--- config.mk ---
export PLATFORM = ihp-sg13g2
export DESIGN_NAME = alpha_fade_sequencer_flat
export DESIGN_NICKNAME = d
export VERILOG_FILES = /design/src/rtl/alpha_fade_sequencer_pkg.sv /design/src/rtl/alpha_fade_sequencer_if.sv /design/src/rtl/alpha_fade_sequencer_sat_step.sv /design/src/rtl/alpha_fade_sequencer.sv /design/src/flat_wrapper.sv
export SDC_FILE = /design/constraint.sdc
export NUM_CORES = 1
export LEC_CHECK = 0
export BUFFER_PORTS_ARGS = -buffer_cell sg13g2_buf_2
export CORE_MARGIN = 30
export CORE_UTILIZATION = 50
export DETAILED_ROUTE_END_ITERATION = 6
export PLACE_DENSITY = 0.77
export SLEW_MARGIN = 20
export SYNTH_ARGS = -nofsm -noshare
export SYNTH_HDL_FRONTEND = slang
export SYNTH_SLANG_ARGS = --single-unit
--- constraint.sdc ---
create_clock -name clk -period 3.05 [get_ports clk]
set_clock_uncertainty 0.2 [all_clocks]
set_input_delay 0.305 -clock clk [delete_from_list [all_inputs] [get_ports clk]]
set_output_delay 0.305 -clock clk [all_outputs]
set_load 0.03 [all_outputs]
--- src/rtl/alpha_fade_sequencer_pkg.sv ---
// Shared types and constants for the alpha fade sequencer.
// Widths are fixed here so that the package, the command interface and the
// RTL always agree on the size of alpha and of the hold counter.
package alpha_fade_pkg;

  localparam int ALPHA_W = 8;
  localparam int HOLD_W  = 8;

  // Full-scale alpha value, 2**ALPHA_W-1.
  localparam logic [ALPHA_W-1:0] ALPHA_MAX = {ALPHA_W{1'b1}};

  typedef enum logic [1:0] {
    IDLE  = 2'd0,
    ARMED = 2'd1,
    RAMP  = 2'd2,
    HOLD  = 2'd3
  } alpha_fade_state_t;

  typedef struct packed {
    logic               dir;   // 1 = toward full scale, 0 = toward 0
    logic [ALPHA_W-1:0] step;  // per-frame increment, 0 behaves as 1
    logic [HOLD_W-1:0]  hold;  // frames to hold at the end value
  } alpha_fade_cmd_t;

endpackage

--- src/rtl/alpha_fade_sequencer_if.sv ---
// Fade command valid/ready channel. The master presents a command, the
// sequencer (slave) returns cmd_ready while it is idle.
interface alpha_fade_sequencer_if;
  import alpha_fade_pkg::*;

  logic               cmd_valid;
  logic               cmd_ready;
  logic               cmd_dir;
  logic [ALPHA_W-1:0] cmd_step;
  logic [HOLD_W-1:0]  cmd_hold;

  modport master (
    output cmd_valid,
    output cmd_dir,
    output cmd_step,
    output cmd_hold,
    input  cmd_ready
  );

  modport slave (
    input  cmd_valid,
    input  cmd_dir,
    input  cmd_step,
    input  cmd_hold,
    output cmd_ready
  );

endinterface

--- src/rtl/alpha_fade_sequencer_sat_step.sv ---
// alpha_sat_step: one saturating alpha step in either direction.
// Arithmetic is done one bit wider than alpha so the carry/borrow tells us
// when to clamp; a zero step is promoted to 1 so a ramp always progresses.
// at_end_o flags that the stepped value sits on the end value of the
// current direction (also true when alpha already started there).
module alpha_sat_step
  import alpha_fade_pkg::*;
(
  input  logic [ALPHA_W-1:0] alpha_i,
  input  logic [ALPHA_W-1:0] step_i,
  input  logic               dir_i,
  output logic [ALPHA_W-1:0] next_alpha_o,
  output logic               at_end_o
);

  logic [ALPHA_W-1:0] step_eff_s;
  logic [ALPHA_W:0]   sum_s;
  logic [ALPHA_W:0]   diff_s;

  // Saturating add or subtract of the effective step, plus end detection.
  always_comb begin
    step_eff_s   = step_i;
    next_alpha_o = alpha_i;
    at_end_o     = 1'b0;
    if (step_i == {ALPHA_W{1'b0}}) begin
      step_eff_s = {{(ALPHA_W-1){1'b0}}, 1'b1};
    end else begin
      step_eff_s = step_i;
    end
    sum_s  = {1'b0, alpha_i} + {1'b0, step_eff_s};
    diff_s = {1'b0, alpha_i} - {1'b0, step_eff_s};
    if (dir_i) begin
      if (sum_s[ALPHA_W]) begin
        next_alpha_o = ALPHA_MAX;
      end else begin
        next_alpha_o = sum_s[ALPHA_W-1:0];
      end
      at_end_o = (next_alpha_o == ALPHA_MAX);
    end else begin
      if (diff_s[ALPHA_W]) begin
        next_alpha_o = {ALPHA_W{1'b0}};
      end else begin
        next_alpha_o = diff_s[ALPHA_W-1:0];
      end
      at_end_o = (next_alpha_o == {ALPHA_W{1'b0}});
    end
  end

endmodule

--- src/rtl/alpha_fade_sequencer.sv ---
// alpha_fade_sequencer: frame-synchronous alpha ramp generator.
// A command (direction, step, hold) is latched in IDLE; the first
// frame_start after that applies the first step, further frame_starts keep
// stepping until the end value, then the hold counter runs down and done
// pulses. alpha only ever changes on a frame_start (or never, on abort).
// Optional build macro: ALPHA_FADE_LOOP_EN adds the loop_en input, which
// turns each leg end into a direction reversal instead of completion.
module alpha_fade_sequencer
  import alpha_fade_pkg::*;
(
  input  logic                          clk,
  input  logic                          rst,
  input  logic                          frame_start,
  input  logic                          abort,
  alpha_fade_sequencer_if.slave         cmd,
`ifdef ALPHA_FADE_LOOP_EN
  input  logic                          loop_en,
`endif
  output logic [ALPHA_W-1:0]            alpha,
  output logic                          busy,
  output logic                          done
);

  alpha_fade_state_t  state_q, state_d;
  alpha_fade_cmd_t    cmd_q, cmd_d;
  logic [ALPHA_W-1:0] alpha_q, alpha_d;
  logic [HOLD_W-1:0]  cnt_q, cnt_d;
  logic               done_q, done_d;
  logic               leg_end_s;
  logic [ALPHA_W-1:0] step_alpha_s;
  logic               step_end_s;

  alpha_sat_step u_sat_step (
    .alpha_i      (alpha_q),
    .step_i       (cmd_q.step),
    .dir_i        (cmd_q.dir),
    .next_alpha_o (step_alpha_s),
    .at_end_o     (step_end_s)
  );

  // Next-state, alpha step, hold countdown and completion decode.
  always_comb begin
    state_d   = state_q;
    cmd_d     = cmd_q;
    alpha_d   = alpha_q;
    cnt_d     = cnt_q;
    done_d    = 1'b0;
    leg_end_s = 1'b0;
    case (state_q)
      IDLE: begin
        if (cmd.cmd_valid) begin
          cmd_d.dir  = cmd.cmd_dir;
          cmd_d.step = cmd.cmd_step;
          cmd_d.hold = cmd.cmd_hold;
          state_d    = ARMED;
        end else begin
          state_d = IDLE;
        end
      end
      ARMED, RAMP: begin
        if (abort) begin
          state_d = IDLE;
        end else if (frame_start) begin
          alpha_d = step_alpha_s;
          if (step_end_s) begin
            if (cmd_q.hold == {HOLD_W{1'b0}}) begin
              leg_end_s = 1'b1;
            end else begin
              state_d = HOLD;
              cnt_d   = cmd_q.hold;
            end
          end else begin
            state_d = RAMP;
          end
        end else begin
          state_d = state_q;
        end
      end
      HOLD: begin
        if (abort) begin
          state_d = IDLE;
        end else if (frame_start) begin
          cnt_d = cnt_q - HOLD_W'(1);
          if (cnt_q == HOLD_W'(1)) begin
            leg_end_s = 1'b1;
          end else begin
            state_d = HOLD;
          end
        end else begin
          state_d = HOLD;
        end
      end
      default: begin
        state_d = IDLE;
      end
    endcase

    // A finished leg either completes the command or reverses it.
    if (leg_end_s) begin
`ifdef ALPHA_FADE_LOOP_EN
      if (loop_en) begin
        cmd_d.dir = ~cmd_q.dir;
        state_d   = RAMP;
      end else begin
        state_d = IDLE;
        done_d  = 1'b1;
      end
`else
      state_d = IDLE;
      done_d  = 1'b1;
`endif
    end else begin
      done_d = 1'b0;
    end
  end

  // State, latched command, alpha, hold counter and done pulse registers.
  always_ff @(posedge clk) begin
    if (rst) begin
      state_q <= IDLE;
      cmd_q   <= '0;
      alpha_q <= {ALPHA_W{1'b0}};
      cnt_q   <= {HOLD_W{1'b0}};
      done_q  <= 1'b0;
    end else begin
      state_q <= state_d;
      cmd_q   <= cmd_d;
      alpha_q <= alpha_d;
      cnt_q   <= cnt_d;
      done_q  <= done_d;
    end
  end

  assign alpha         = alpha_q;
  assign done          = done_q;
  assign busy          = (state_q != IDLE);
  assign cmd.cmd_ready = (state_q == IDLE);

endmodule

--- src/flat_wrapper.sv ---
// flat-port wrapper written by rule: the top's interface ports become plain ports
module alpha_fade_sequencer_flat import alpha_fade_pkg::*;
  (clk, rst, frame_start, abort, alpha, busy, done, cmd_cmd_valid, cmd_cmd_dir, cmd_cmd_step, cmd_cmd_hold, cmd_cmd_ready);
  alpha_fade_sequencer_if cmd_i ();
  input  logic clk;
  input  logic rst;
  input  logic frame_start;
  input  logic abort;
  output logic [ALPHA_W-1:0] alpha;
  output logic busy;
  output logic done;
  input wire logic [$bits(cmd_i.cmd_valid)-1:0] cmd_cmd_valid;
  input wire logic [$bits(cmd_i.cmd_dir)-1:0] cmd_cmd_dir;
  input wire logic [$bits(cmd_i.cmd_step)-1:0] cmd_cmd_step;
  input wire logic [$bits(cmd_i.cmd_hold)-1:0] cmd_cmd_hold;
  output wire logic [$bits(cmd_i.cmd_ready)-1:0] cmd_cmd_ready;
  assign cmd_i.cmd_valid = cmd_cmd_valid;
  assign cmd_i.cmd_dir = cmd_cmd_dir;
  assign cmd_i.cmd_step = cmd_cmd_step;
  assign cmd_i.cmd_hold = cmd_cmd_hold;
  assign cmd_cmd_ready = cmd_i.cmd_ready;
  alpha_fade_sequencer u_core (.clk(clk), .rst(rst), .frame_start(frame_start), .abort(abort), .cmd(cmd_i), .alpha(alpha), .busy(busy), .done(done));
endmodule
# Word-level counts from Yosys, hierarchy flattened

Index checks and enable logic that the tools add are counted.

Reductions and logical operators: 12
Add/sub/neg operators: 3
Bitwise gates (word level): 1
Mux-type cells: 32
Equal/unequal tests: 14

Operators with widths:

| kind                                                                     | count |
|---|---|
| 8-bit 2-to-1 mux                                                         | 12 |
| 8-bit zero test                                                          | 3 |
| 8-bit case mux with 2 select lines                                       | 1 |
| 2-bit 2-to-1 mux                                                         | 7 |
| 1-bit 2-to-1 mux                                                         | 10 |
| 2-bit inequality test (second input constant)                            | 5 |
| 8-bit by 8-bit adder with 9-bit output                                   | 1 |
| 8-bit by 8-bit subtractor with 9-bit output                              | 1 |
| 8-bit by 1-bit == test with 1-bit output (second input constant)         | 1 |
| 8-bit == test (second input constant)                                    | 1 |
| 4-bit inequality test (second input constant)                            | 2 |
| 8-bit by 1-bit subtractor with 8-bit output (second input constant)      | 1 |
| 7-bit AND reduction                                                      | 1 |
| 2-bit case mux with 3 select lines                                       | 1 |
| 3-bit AND reduction                                                      | 2 |
| 2-bit == test (second input constant)                                    | 2 |
| 2-bit nonzero test                                                       | 2 |
| 2-bit OR reduction                                                       | 2 |
| 3-bit inequality test (second input constant)                            | 1 |
| 2-bit by 1-bit == test with 1-bit output (second input constant)         | 1 |
| 2-bit zero test                                                          | 1 |
| 2-bit by 1-bit inequality test with 1-bit output (second input constant) | 1 |
| 1-bit case mux with 2 select lines                                       | 1 |
| 2-bit AND reduction                                                      | 1 |
| 1-bit NOT                                                                | 1 |

Output and inout bits: 11
Input bits: 22
Bits in registers: 36

# Logic depth before layout (Yosys ltp)

Gate-level depths: netlist (run 1).

Word-level depth: 12
Mapped depth: 15

# Hierarchy

A second synthesis (run 1) with hierarchy kept.

Cells, all modules: 406
Area total of the unflattened synthesis: 5225.2 µm²

By module, submodules not included:

| module               | cells each | area an instance (µm²) | instances | seq. area each (µm²) |
|---|---|---|---|---|
| alpha_fade_sequencer | 209        | 3287.6                 | 1         | 1763.6 |
| alpha_sat_step       | 197        | 1937.6                 | 1         | 0.0 |

# Least setup slack after synthesis (run 1)

Ideal clock, no wire load.

Kind: register to register
Start: reg u_core.alpha_q[1], in the netlist u_core.alpha[1]
End: reg u_core.cnt_q[3]
Data arrival time: 1822 ps
Period minus slack after synthesis: 2152 ps
Setup slack: 898 ps
Data required time: 2720 ps
Cell stages (with the launch flop): 16
Setup time: 130 ps
Path buffers: 4
Cells stage by stage: dfrbpq_1 -> buf_8 -> nand2b_1 -> buf_4 -> and3_1 -> nor3_1 -> a21oi_2 -> o21ai_1 -> or2_1 -> a221oi_1 -> buf_4 -> a21oi_2 -> a221oi_1 -> buf_4 -> nand3_1 -> o21ai_1

Longest elaborated chain between the ends: 7
Elaborated cells between the ends (all ways): 11
Classes of those cells: 2 x add/sub; 2 x eq/ne; 5 x mux; 2 x reduce/logical

Ends and longest elaborated chain:

| element                                                                                               | line                                                                     | source |
|---|---|---|
| start: declaration                                                                                    | alpha_fade_sequencer.sv:26                                               | `logic [ALPHA_W-1:0] alpha_q, alpha_d;` |
| start signal: assignment                                                                              | alpha_fade_sequencer.sv:122                                              | `alpha_q <= {ALPHA_W{1'b0}};` |
| start signal: assignment                                                                              | alpha_fade_sequencer.sv:128                                              | `alpha_q <= alpha_d;` |
| 8-bit by 8-bit adder with 9-bit output or 8-bit by 8-bit subtractor with 9-bit output (tied branches) | alpha_fade_sequencer_sat_step.sv:30, alpha_fade_sequencer_sat_step.sv:31 |  |
| 8-bit 2-to-1 mux, on equally long branches                                                            | alpha_fade_sequencer_sat_step.sv:33, alpha_fade_sequencer_sat_step.sv:40 |  |
| 8-bit 2-to-1 mux                                                                                      | alpha_fade_sequencer_sat_step.sv:32                                      | `if (dir_i) begin` |
| 8-bit == test or 8-bit zero test (tied branches)                                                      | alpha_fade_sequencer_sat_step.sv:38, alpha_fade_sequencer_sat_step.sv:45 |  |
| 1-bit 2-to-1 mux (*)                                                                                  | alpha_fade_sequencer_sat_step.sv:32                                      |  |
| 2-bit by 1-bit inequality test with 1-bit output (no line) (*)                                        | --                                                                       |  |
| 7-bit AND reduction (no line) (*)                                                                     | --                                                                       |  |
| end signal: assignment                                                                                | alpha_fade_sequencer.sv:123                                              | `cnt_q <= {HOLD_W{1'b0}};` |
| end signal: assignment                                                                                | alpha_fade_sequencer.sv:129                                              | `cnt_q <= cnt_d;` |
| end: declaration                                                                                      | alpha_fade_sequencer.sv:27                                               | `logic [HOLD_W-1:0] cnt_q, cnt_d;` |

Mark *: on every way between the ends. The rest lies on a longest branch, timed or not. The select of a mux whose other input is x is not followed.
A chain may end at the register's enable or synchronous reset.

# Final worst setup path (run 1)

Start: reg u_core.cmd_q[9] (netlist name)
End: reg u_core.cnt_q[6]

Longest elaborated chain between the ends: 9
Elaborated cells between the ends (all ways): 13
Classes of those cells: 2 x add/sub; 2 x eq/ne; 6 x mux; 3 x reduce/logical

Ends and longest elaborated chain:

| element                                                                                               | line                                                                     | source |
|---|---|---|
| start: declaration                                                                                    | alpha_fade_sequencer.sv:25                                               | `alpha_fade_cmd_t cmd_q, cmd_d;` |
| start signal: assignment                                                                              | alpha_fade_sequencer.sv:127                                              | `cmd_q <= cmd_d;` |
| 8-bit zero test                                                                                       | alpha_fade_sequencer_sat_step.sv:25                                      | `if (step_i == {ALPHA_W{1'b0}}) begin` |
| 8-bit 2-to-1 mux (*)                                                                                  | alpha_fade_sequencer_sat_step.sv:25                                      |  |
| 8-bit by 8-bit adder with 9-bit output or 8-bit by 8-bit subtractor with 9-bit output (tied branches) | alpha_fade_sequencer_sat_step.sv:30, alpha_fade_sequencer_sat_step.sv:31 |  |
| 8-bit 2-to-1 mux, on equally long branches                                                            | alpha_fade_sequencer_sat_step.sv:33, alpha_fade_sequencer_sat_step.sv:40 |  |
| 8-bit 2-to-1 mux                                                                                      | alpha_fade_sequencer_sat_step.sv:32                                      |  |
| 8-bit == test or 8-bit zero test (tied branches)                                                      | alpha_fade_sequencer_sat_step.sv:38, alpha_fade_sequencer_sat_step.sv:45 |  |
| 1-bit 2-to-1 mux (*)                                                                                  | alpha_fade_sequencer_sat_step.sv:32                                      |  |
| 2-bit by 1-bit inequality test with 1-bit output (no line) (*)                                        | --                                                                       |  |
| 7-bit AND reduction (no line) (*)                                                                     | --                                                                       |  |

Marked as above.

==> impl_metrics.yaml, run 1 <==
status:
  status: "complete, no violations"
clock_tree:
  insertion_delay_ns: 0.24
  cts_buffer_depth: 2
  root_buffer: "buf_4"
  clk_pin_slew_ns: 0.05
  cts_inserted_buffers: 9
  hold_buffers: 0
  cts_tree: "done"
  cts.sinks: 36
  post_cts_resized: 0
  htreeDepth: 3
  cts_setup_buffers: 0
worst_hold_path:
  hold_end: "u_core.cmd_q[15]"
  hp-class: "in2reg"
  holdPathStages: 2
  worstHoldStart: "rst"
floorplan:
  row_count: 27
  die-height_um: 165
  nWellTaps: 0
  ios: 33
  initial_utilization_pct: 51.8
  die_w_um: 165
  core_mm2: 0.0107
  die_area_mm2: 0.0273
power_and_ir_drop:
  switching_share_pct: 26.4
  power_frac_comb_pct: 23.4
  power_frac_seq_pct: 57.0
  p_int_uw: 885
  p_switching_uw: 318
  powerDensity_mw_per_mm2: 201
  p_leak_uw: 0.315
  vdd_drop_max_mv: 2.91
  clkPwrFrac_pct: 19.6
route:
  drt_wl_total_mm: 11.3
  via_per_inst: 6.31
  vias: 3168
  wl_metal3_mm: 5.22
  dr.pass1.iters: 4
  wirelength_metal2_mm: 5.59
  drcViolationCount: 0
  highest_layer: "Metal5"
  metal4WireLength_um: 463
  ant_nets: 0
  wire_per_inst_um: 22.5
  drtIter0Drc: 185
critical_path:
  path_class: "reg2reg"
  start_kind: "flip-flop"
  crit_arrival_ns: 2.54
  rr_endpoint: "u_core.cnt_q[6]"
  ff2ff_setup_slack_ns: 0.41
  cp_slowest_cell: "a221oi_1"
  critPathRequiredTime_ns: 2.95
  worstReg2RegStart: "u_core.cmd_q[9]"
  path_cells: "buf_1, nand2b_2, a21o_1, nand3_1, a22oi_1, o21ai_1, or2_1, a221oi_1, a21oi_2, a221oi_1, nand3_1, o21ai_1"
  end_kind: "flip-flop"
  r2r_cells: 12
  cp_top_family: "compound AO/OA/AOI/OAI gates"
  path_buf_inv: 1
  slowest_delay_ns: 0.41
  path_max_fanout: 7
synth:
  ys_warn_count: 1
  synth_most_common_cell: "nand2_1"
  ys_top_cells_by_area: "dfrbpq_1 32%, nand2_1 9.2%, a21oi_1 7.0%"
  synth.distinct_cells: 36
  ys_ff_latch: 36
  synth.largest_area_cell: "dfrbpq_1"
  yosysSeqAreaShare_pct: 31.8
  netlist_area_mm2: 0.00555
  synth_top_cell_area_share_pct: 31.8
  synthFlopType: "dfrbpq_1"
  syn_avg_cell_area_um2: 12.9
  synth_common_cells: "70 x nand2_1, 43 x a21oi_1, 43 x o21ai_1, 36 x dfrbpq_1, 34 x nor2_1"
  syn_inst: 429
placed_design:
  placed_area_mm2: 0.00583
  port_buffers: 32
  place.gp.congestion: 0.508
  dp_hpwl_mm: 8.90
global_route:
  grt-ovfl-total: 0
  grt_start_max_net_pins: 9
  grt_pass1_wl_mm: 17.9
  grt_use_total_pct: 5.71
  grt_antenna_before_repair: 0
  grt_pass1_vias: 2971
sta:
  tns_ns: 0
  grt_setup_unrepaired: "no"
  fmax_mhz: 379
  final.period_utilization_pct: 86.6
  slew_viol_final: 0
  hold_viol: 0
  final.min_clock_period_ns: 2.64
  drv_fanout: 0
  finalSetupViolations: 0
  maxSlewHeadroom_pct: 81.8
  worst_pin_slew_ns: 0.455
cells_and_area:
  antenna_cells: 0
  nets: 522
  drive_above_1_share_pct: 9.96
  syn_to_final_growth_pct: 7.78
  fillerInstances: 641
  postLayoutCellArea_mm2: 0.00598
flow_run:
  cap_violations: 0
worst register-to-register path, stage by stage (launching register included):
cell and delay, ns:
dfrbpq_1 0.21, buf_1 0.15, nand2b_2 0.15, a21o_1 0.14, nand3_1 0.22, a22oi_1 0.17
o21ai_1 0.11, or2_1 0.14, a221oi_1 0.25, a21oi_2 0.12, a221oi_1 0.41, nand3_1 0.16
o21ai_1 0.07
power by group through the flow:
stage / sequential (uW) / combinational, uW / clock (uW)
2_1_floorplan: 689 / 235 / 0
3_3_place_gp: 693 / 270 / 0
3_5_place_dp: 694 / 275 / 0
4_1_cts: 686 / 276 / 244
5_1_grt: 687 / 310 / 264
6_report: 686 / 282 / 236
metrics by stage:
stage / util (%) / instances / worst slack, ns / hold WS [ns] / power, uW
2_1_floorplan: - / 464 / 0.898 / 0.0673 / 924
3_3_place_gp: 54.4 / 489 / 0.636 / 0.0814 / 962
3_5_place_dp: 54.4 / 489 / 0.490 / 0.0857 / 969
4_1_cts: 55.8 / 502 / 0.473 / 0.0226 / 1210
5_1_grt: 55.8 / 502 / 0.215 / 0.0160 / 1260
6_report: 55.8 / 502 / 0.409 / 0.0283 / 1200
per-layer routing:
metal,track usage (%),vias to the layer above
Metal1,-,1621
Metal2,13.8,1429
Metal3,9.45,116
Metal4,0.0673,2
Metal5,0,-
registers in the layout (all words and copies together) (netlist names):
| name | flops |
|---|---|
| u_core.cmd_q | 17 |
| u_core.alpha | 8 |
| u_core.cnt_q | 8 |
| u_core.state_q | 2 |
| u_core.done | 1 |
logic make-up (layout without fill, tap and decap cells):
| family | after synthesis | after routing | synth area share [%] |
|---|---|---|---|
| compound gates | 113 | 113 | 20.3 |
| xor+xnor | 13 | 13 | 3.40 |
| other cells | 1 | 36 | 0.131 |
| simple gates | 211 | 211 | 33.8 |
| flops | 36 | 36 | 31.8 |
| buf+inv | 54 | 92 | 10.3 |
| mux | 1 | 1 | 0.327 |
area by class of cell:
cell class              count  area, um2  area share (%)
inverters                  19        103            1.73
clock inverters             4       21.8           0.364
flip-flops and latches     36       1760            29.5
repair buffers             60        494            8.25
multi-input cells         338       3210            53.6
clock buffers               9        131            2.18
tie cells                  36        261            4.37
placed cells by master, fill, tap and decap left out, drive strengths merged, types with 12 or more instances in the layout:
cell	netlist	final
tiehi	1	36
nor3	16	16
inv	19	23
dfrbpq	36	36
nand3	20	20
a21oi	47	47
buf	34	69
nor2	34	34
o21ai	43	43
nor4	12	12
nand2b	14	14
nand2	70	70
worst max path at each step:
stage | from | endpoint | slack, ns | cells past startpoint
2_1_floorplan | u_core.alpha[1] | u_core.cnt_q[3] | 0.90 | 15
3_3_place_gp | u_core.cmd_q[9] | u_core.cnt_q[3] | 0.64 | 12
3_5_place_dp | u_core.cmd_q[9] | u_core.cnt_q[6] | 0.49 | 12
4_1_cts | u_core.cmd_q[9] | u_core.cnt_q[6] | 0.47 | 12
5_1_grt | u_core.cmd_q[9] | u_core.cnt_q[2] | 0.22 | 12
6_report | u_core.cmd_q[9] | u_core.cnt_q[6] | 0.41 | 12
Note: power is estimated with default switching activity, not from simulation.
==> run 2, diff against run 1 <==
--- a/config.mk
+++ b/config.mk
@@ -9,7 +9,7 @@
 export CORE_MARGIN = 30
 export CORE_UTILIZATION = 50
 export DETAILED_ROUTE_END_ITERATION = 6
-export PLACE_DENSITY = 0.77
+export PLACE_DENSITY = 0.7
 export SLEW_MARGIN = 20
 export SYNTH_ARGS = -nofsm -noshare
 export SYNTH_HDL_FRONTEND = slang
==> run 2 against run 1 <==
  * Routed wire length is 0.54% higher
  * Clock power fell by 4%
  * Die area unchanged
  * Combinational power about the same
  * Critical path depth unchanged
  * Sequential share of layout area barely moved
  * Largest cell class unchanged
==> impl_metrics.yaml, run 2 (synthesized netlist as in run 1, its figures left out) <==
cells_and_area:
  fin_cells: 501
  drive_above_1_share_pct: 9.98
  top_register: "u_core.cmd_q"
  final_common_cell: "nand2_1"
  fillerInstances: 651
  layout_common_cells: "70 x nand2_1, 43 x o21ai_1, 43 x a21oi_1"
  post-route-util_pct: 55.7
  syn_to_final_growth_pct: 7.65
  largest_reg_flops: 17
  antenna_cells: 0
  nets: 521
sta:
  fmax_mhz: 378
  finalSetupViolations: 0
  drv_fanout: 0
  tns_ns: 0
  grt_setup_unrepaired: "no"
  final.min_clock_period_ns: 2.64
  final.period_utilization_pct: 86.7
  maxSlewHeadroom_pct: 79.8
  slew_viol_final: 0
  worst_pin_slew_ns: 0.506
  hold_viol: 0
route:
  drtIter0Drc: 152
  wire_per_inst_um: 22.7
  ant_nets: 0
  drcViolationCount: 0
  via_per_inst: 6.14
  vias: 3076
  dr.pass1.iters: 4
  drt_wl_total_mm: 11.4
power_and_ir_drop:
  vdd_drop_max_mv: 3.07
  powerDensity_mw_per_mm2: 200
  p_leak_uw: 0.313
global_route:
  grt_start_max_net_pins: 9
  use_metal2_pct: 13.6
  grt_pass1_vias: 3038
  use_metal4_pct: 0.0505
  grt.busiest_layer: "Metal2"
  grt_use_total_pct: 5.74
  grt_antenna_before_repair: 0
  grt_pass1_wl_mm: 18.1
  grt-ovfl-total: 0
  groute.layer.metal3.usage_pct: 9.74
floorplan:
  die_w_um: 165
  die_area_mm2: 0.0273
  row_count: 27
  core_mm2: 0.0107
  nWellTaps: 0
  ios: 33
  die-height_um: 165
  initial_utilization_pct: 51.8
critical_path:
  start_kind: "flip-flop"
  path_cells: "buf_1, nand2b_2, a21o_1, nand3_1, a22oi_1, o21ai_1, or2_1, a221oi_1, a21oi_2, a221oi_1, nand3_1, o21ai_1"
  path_max_fanout: 7
  end_kind: "flip-flop"
  critPathRequiredTime_ns: 2.94
  slowest_delay_ns: 0.44
  crit_arrival_ns: 2.53
  r2r_cells: 12
  cp_slowest_cell: "a221oi_1"
  path_class: "reg2reg"
placed_design:
  dp.cells: 488
  dp_hpwl_mm: 8.87
  place.gp.congestion: 0.499
  port_buffers: 32
clock_tree:
  cts_inserted_buffers: 9
  post_cts_resized: 0
  clk_pin_slew_ns: 0.04
  cts.sinks: 36
  insertion_delay_ns: 0.23
  cts_buffer_depth: 2
  hold_buffers: 0
  htreeDepth: 3
  cts_setup_buffers: 0
  cts_tree: "done"
  root_buffer: "buf_4"
worst_hold_path:
  hp-class: "in2reg"
  holdPathStages: 3
status:
  status: "complete, no violations"
flow_run:
  cap_violations: 0
-- run 2: final cells by class --
| type | count | area, um2 | share of cell area [%] |
|---|---|---|---|
| Clock buffer | 9 | 131 | 2.19 |
| Clock inverter | 4 | 21.8 | 0.364 |
| Inverter | 19 | 103 | 1.73 |
| Multi-Input combinational cell | 338 | 3210 | 53.7 |
| Sequential cell | 36 | 1760 | 29.5 |
| Tie cell | 36 | 261 | 4.37 |
| Timing Repair Buffer | 59 | 486 | 8.14 |
-- run 2: path summary, 6_finish.rpt --
kind | start | to | slack [ns]
setup / recovery | u_core.cmd_q[9] | u_core.cnt_q[3] | 0.41
hold / removal | cmd_cmd_step[6] | u_core.cmd_q[14] | 0.05
setup reg to reg | u_core.cmd_q[9] | u_core.cnt_q[3] | 0.41
hold reg to reg | u_core.cnt_q[4] | u_core.cnt_q[4] | 0.10
-- run 2: stage by stage --
stage / setup WS, ns / power (uW) / instance area [um2] / hold slack [ns]
floorplan: 0.898 / 924 / 5810 / 0.0673
global route: 0.243 / 1250 / 5980 / 0.0248
finish: 0.407 / 1190 / 5980 / 0.0509
detailed placement: 0.471 / 970 / 5820 / 0.0908
CTS: 0.443 / 1200 / 5980 / 0.0332
global placement: 0.575 / 966 / 5820 / 0.0807
-- run 2: metal layers --
metal	wire length, um	vias to the layer above
Metal5	59	-
Metal4	438	6
Metal3	5280	74
Metal2	5580	1383
Metal1	-	1613
-- run 2: critical path: cells and delay by family (launching register included) --
kind | cells | cell delay [ns]
compound gates | 7 | 1.28
buf+inv | 1 | 0.14
flops | 1 | 0.22
simple gates | 4 | 0.66
-- run 2: power by group --
part / internal (uW) / switching (uW) / total, uW
logic: 104 / 176 / 280
registers: 669 / 17.6 / 687
clock network: 112 / 115 / 227
total: 885 / 308 / 1190
==> run 3, diff against run 2 <==
--- a/config.mk
+++ b/config.mk
@@ -10,6 +10,7 @@
 export CORE_UTILIZATION = 50
 export DETAILED_ROUTE_END_ITERATION = 6
 export PLACE_DENSITY = 0.7
+export RECOVER_POWER = 50
 export SLEW_MARGIN = 20
 export SYNTH_ARGS = -nofsm -noshare
 export SYNTH_HDL_FRONTEND = slang
==> constraint.sdc (replaced) <==
create_clock -name clk -period 3.1 [get_ports clk]
set_clock_uncertainty 0.2 [all_clocks]
set_input_delay 0.31 -clock clk [delete_from_list [all_inputs] [get_ports clk]]
set_output_delay 0.31 -clock clk [all_outputs]
set_load 0.03 [all_outputs]
==> run 3 against run 2 <==
  * Die area is the same
  * Maximum frequency grew 0.11%
  * Register-to-register slack gained 0.05 ns
  * Flip-flop and latch count is the same
  * Worst hold slack gained 0.0019 ns
  * Final cell count is the same
  * Sequential power shrank 2%
  * Setup slack gained 0.053 ns
  * Critical endpoint unchanged
  * Largest cell class unchanged
  * Highest routed layer unchanged
==> impl_metrics.yaml, run 3 (synthesized netlist as in run 1, its figures left out) <==
cells_and_area:
  post-route-util_pct: 55.5
  fin_cells: 501
  layout_common_cells: "70 x nand2_1, 43 x o21ai_1, 43 x a21oi_1"
  drive_above_1_share_pct: 7.78
  antenna_cells: 0
  nets: 521
  largest_reg_flops: 17
  syn_to_final_growth_pct: 7.29
  final_common_cell: "nand2_1"
  top_register: "u_core.cmd_q"
sta:
  drv_fanout: 0
  final.min_clock_period_ns: 2.64
  tns_ns: 0
  setup_slack_ns: 0.459
  grt_setup_unrepaired: "no"
  slew_viol_final: 0
  finalSetupViolations: 0
  fmax_mhz: 379
  hold_viol: 0
  worst_pin_slew_ns: 0.495
  final.period_utilization_pct: 85.2
  maxSlewHeadroom_pct: 80.2
power_and_ir_drop:
  switching_share_pct: 25.9
  clkPwrFrac_pct: 19.1
  power_frac_seq_pct: 57.6
  p_switching_uw: 304
  vdd_drop_max_mv: 1.89
  p_int_uw: 869
  power_frac_comb_pct: 23.3
  powerDensity_mw_per_mm2: 197
  p_leak_uw: 0.311
  total_power_uw: 1170
global_route:
  grt_pass1_vias: 2961
  grt_use_total_pct: 5.65
  grt_start_max_net_pins: 9
  grt_pass1_wl_mm: 17.7
  grt_antenna_before_repair: 0
  grt-ovfl-total: 0
clock_tree:
  cts.sinks: 36
  cts_inserted_buffers: 9
  clk_pin_slew_ns: 0.04
  cts_setup_buffers: 0
  htreeDepth: 3
  post_cts_resized: 0
  hold_buffers: 0
  insertion_delay_ns: 0.23
  cts_tree: "done"
  root_buffer: "buf_4"
  cts_buffer_depth: 2
status:
  status: "complete, no violations"
critical_path:
  critPathRequiredTime_ns: 2.99
  path_class: "reg2reg"
  path_max_fanout: 7
  crit_arrival_ns: 2.53
  end_kind: "flip-flop"
  start_kind: "flip-flop"
floorplan:
  core_mm2: 0.0107
  die-height_um: 165
  row_count: 27
  die_w_um: 165
  ios: 33
  nWellTaps: 0
  die_area_mm2: 0.0273
  initial_utilization_pct: 51.8
route:
  metal4WireLength_um: 354
  wl_metal3_mm: 5.22
  vias: 3055
  drcViolationCount: 0
  ant_nets: 0
  drt_wl_total_mm: 11.2
  wire_per_inst_um: 22.4
  dr.pass1.iters: 4
  via_per_inst: 6.10
  drtIter0Drc: 186
  wirelength_metal2_mm: 5.62
placed_design:
  dp_hpwl_mm: 8.93
  dp.cells: 488
  port_buffers: 32
  place.gp.congestion: 0.499
  place_ws_ns: 0.525
flow_run:
  cap_violations: 0
worst_hold_path:
  hp-class: "in2reg"
[run 3: cell types whose count changed in the layout (fill, tap and decap cells not counted)]
cell / previous run / this run
buf_2: 32 / 21
buf_1: 27 / 38
[run 3: routing by layer]
| layer | vias to the layer above | GRT usage (%) | share of wire [%] |
|---|---|---|---|
| Metal1 | 1614 | - | - |
| Metal2 | 1360 | 13.5 | 50 |
| Metal3 | 77 | 9.52 | 47 |
| Metal4 | 4 | 0 | 3.2 |
| Metal5 | - | 0 | 0.31 |
[run 3: worst paths after layout]
path	start	to	slack (ns)	cells past startpoint
worst max-delay path	u_core.cmd_q[9]	u_core.cnt_q[3]	0.46	12
worst min-delay path	cmd_cmd_step[6]	u_core.cmd_q[14]	0.05	3
worst max register to register	u_core.cmd_q[9]	u_core.cnt_q[3]	0.46	12
worst min register to register	u_core.cnt_q[4]	u_core.cnt_q[4]	0.10	2
[run 3: stage by stage]
| step | instance area, um2 | hold WS (ns) |
|---|---|---|
| 3_5_place_dp | 5820 | 0.0852 |
| 4_1_cts | 5980 | 0.0409 |
| 6_report | 5960 | 0.0528 |
| 2_1_floorplan | 5810 | 0.0673 |
| 5_1_grt | 5960 | 0.0309 |
| 3_3_place_gp | 5820 | 0.0808 |
[run 3: critical path, stage by stage (launching register included)]
cell	delay, ns
dfrbpq_1	0.21
buf_1	0.14
nand2b_2	0.14
a21o_1	0.13
nand3_1	0.21
a22oi_1	0.16
o21ai_1	0.11
or2_1	0.14
a221oi_1	0.26
a21oi_2	0.12
a221oi_1	0.44
nand3_1	0.17
o21ai_1	0.07
[run 3: layout make-up]
| class | count | area [um2] |
|---|---|---|
| Clock inverter | 4 | 21.8 |
| Clock buffer | 9 | 131 |
| Sequential cell | 36 | 1760 |
| Fill cell | 664 | 4770 |
| Tie cell | 36 | 261 |
| Inverter | 19 | 103 |
| Multi-Input combinational cell | 338 | 3210 |
| Timing Repair Buffer | 59 | 466 |
[run 3: power by group through the flow]
stage,Combinational [uW],Clock (uW),Sequential (uW)
6_report,273,224,676
5_1_grt,301,252,677
3_5_place_dp,270,0,684
3_3_place_gp,267,0,683
2_1_floorplan,231,0,678
4_1_cts,272,233,675
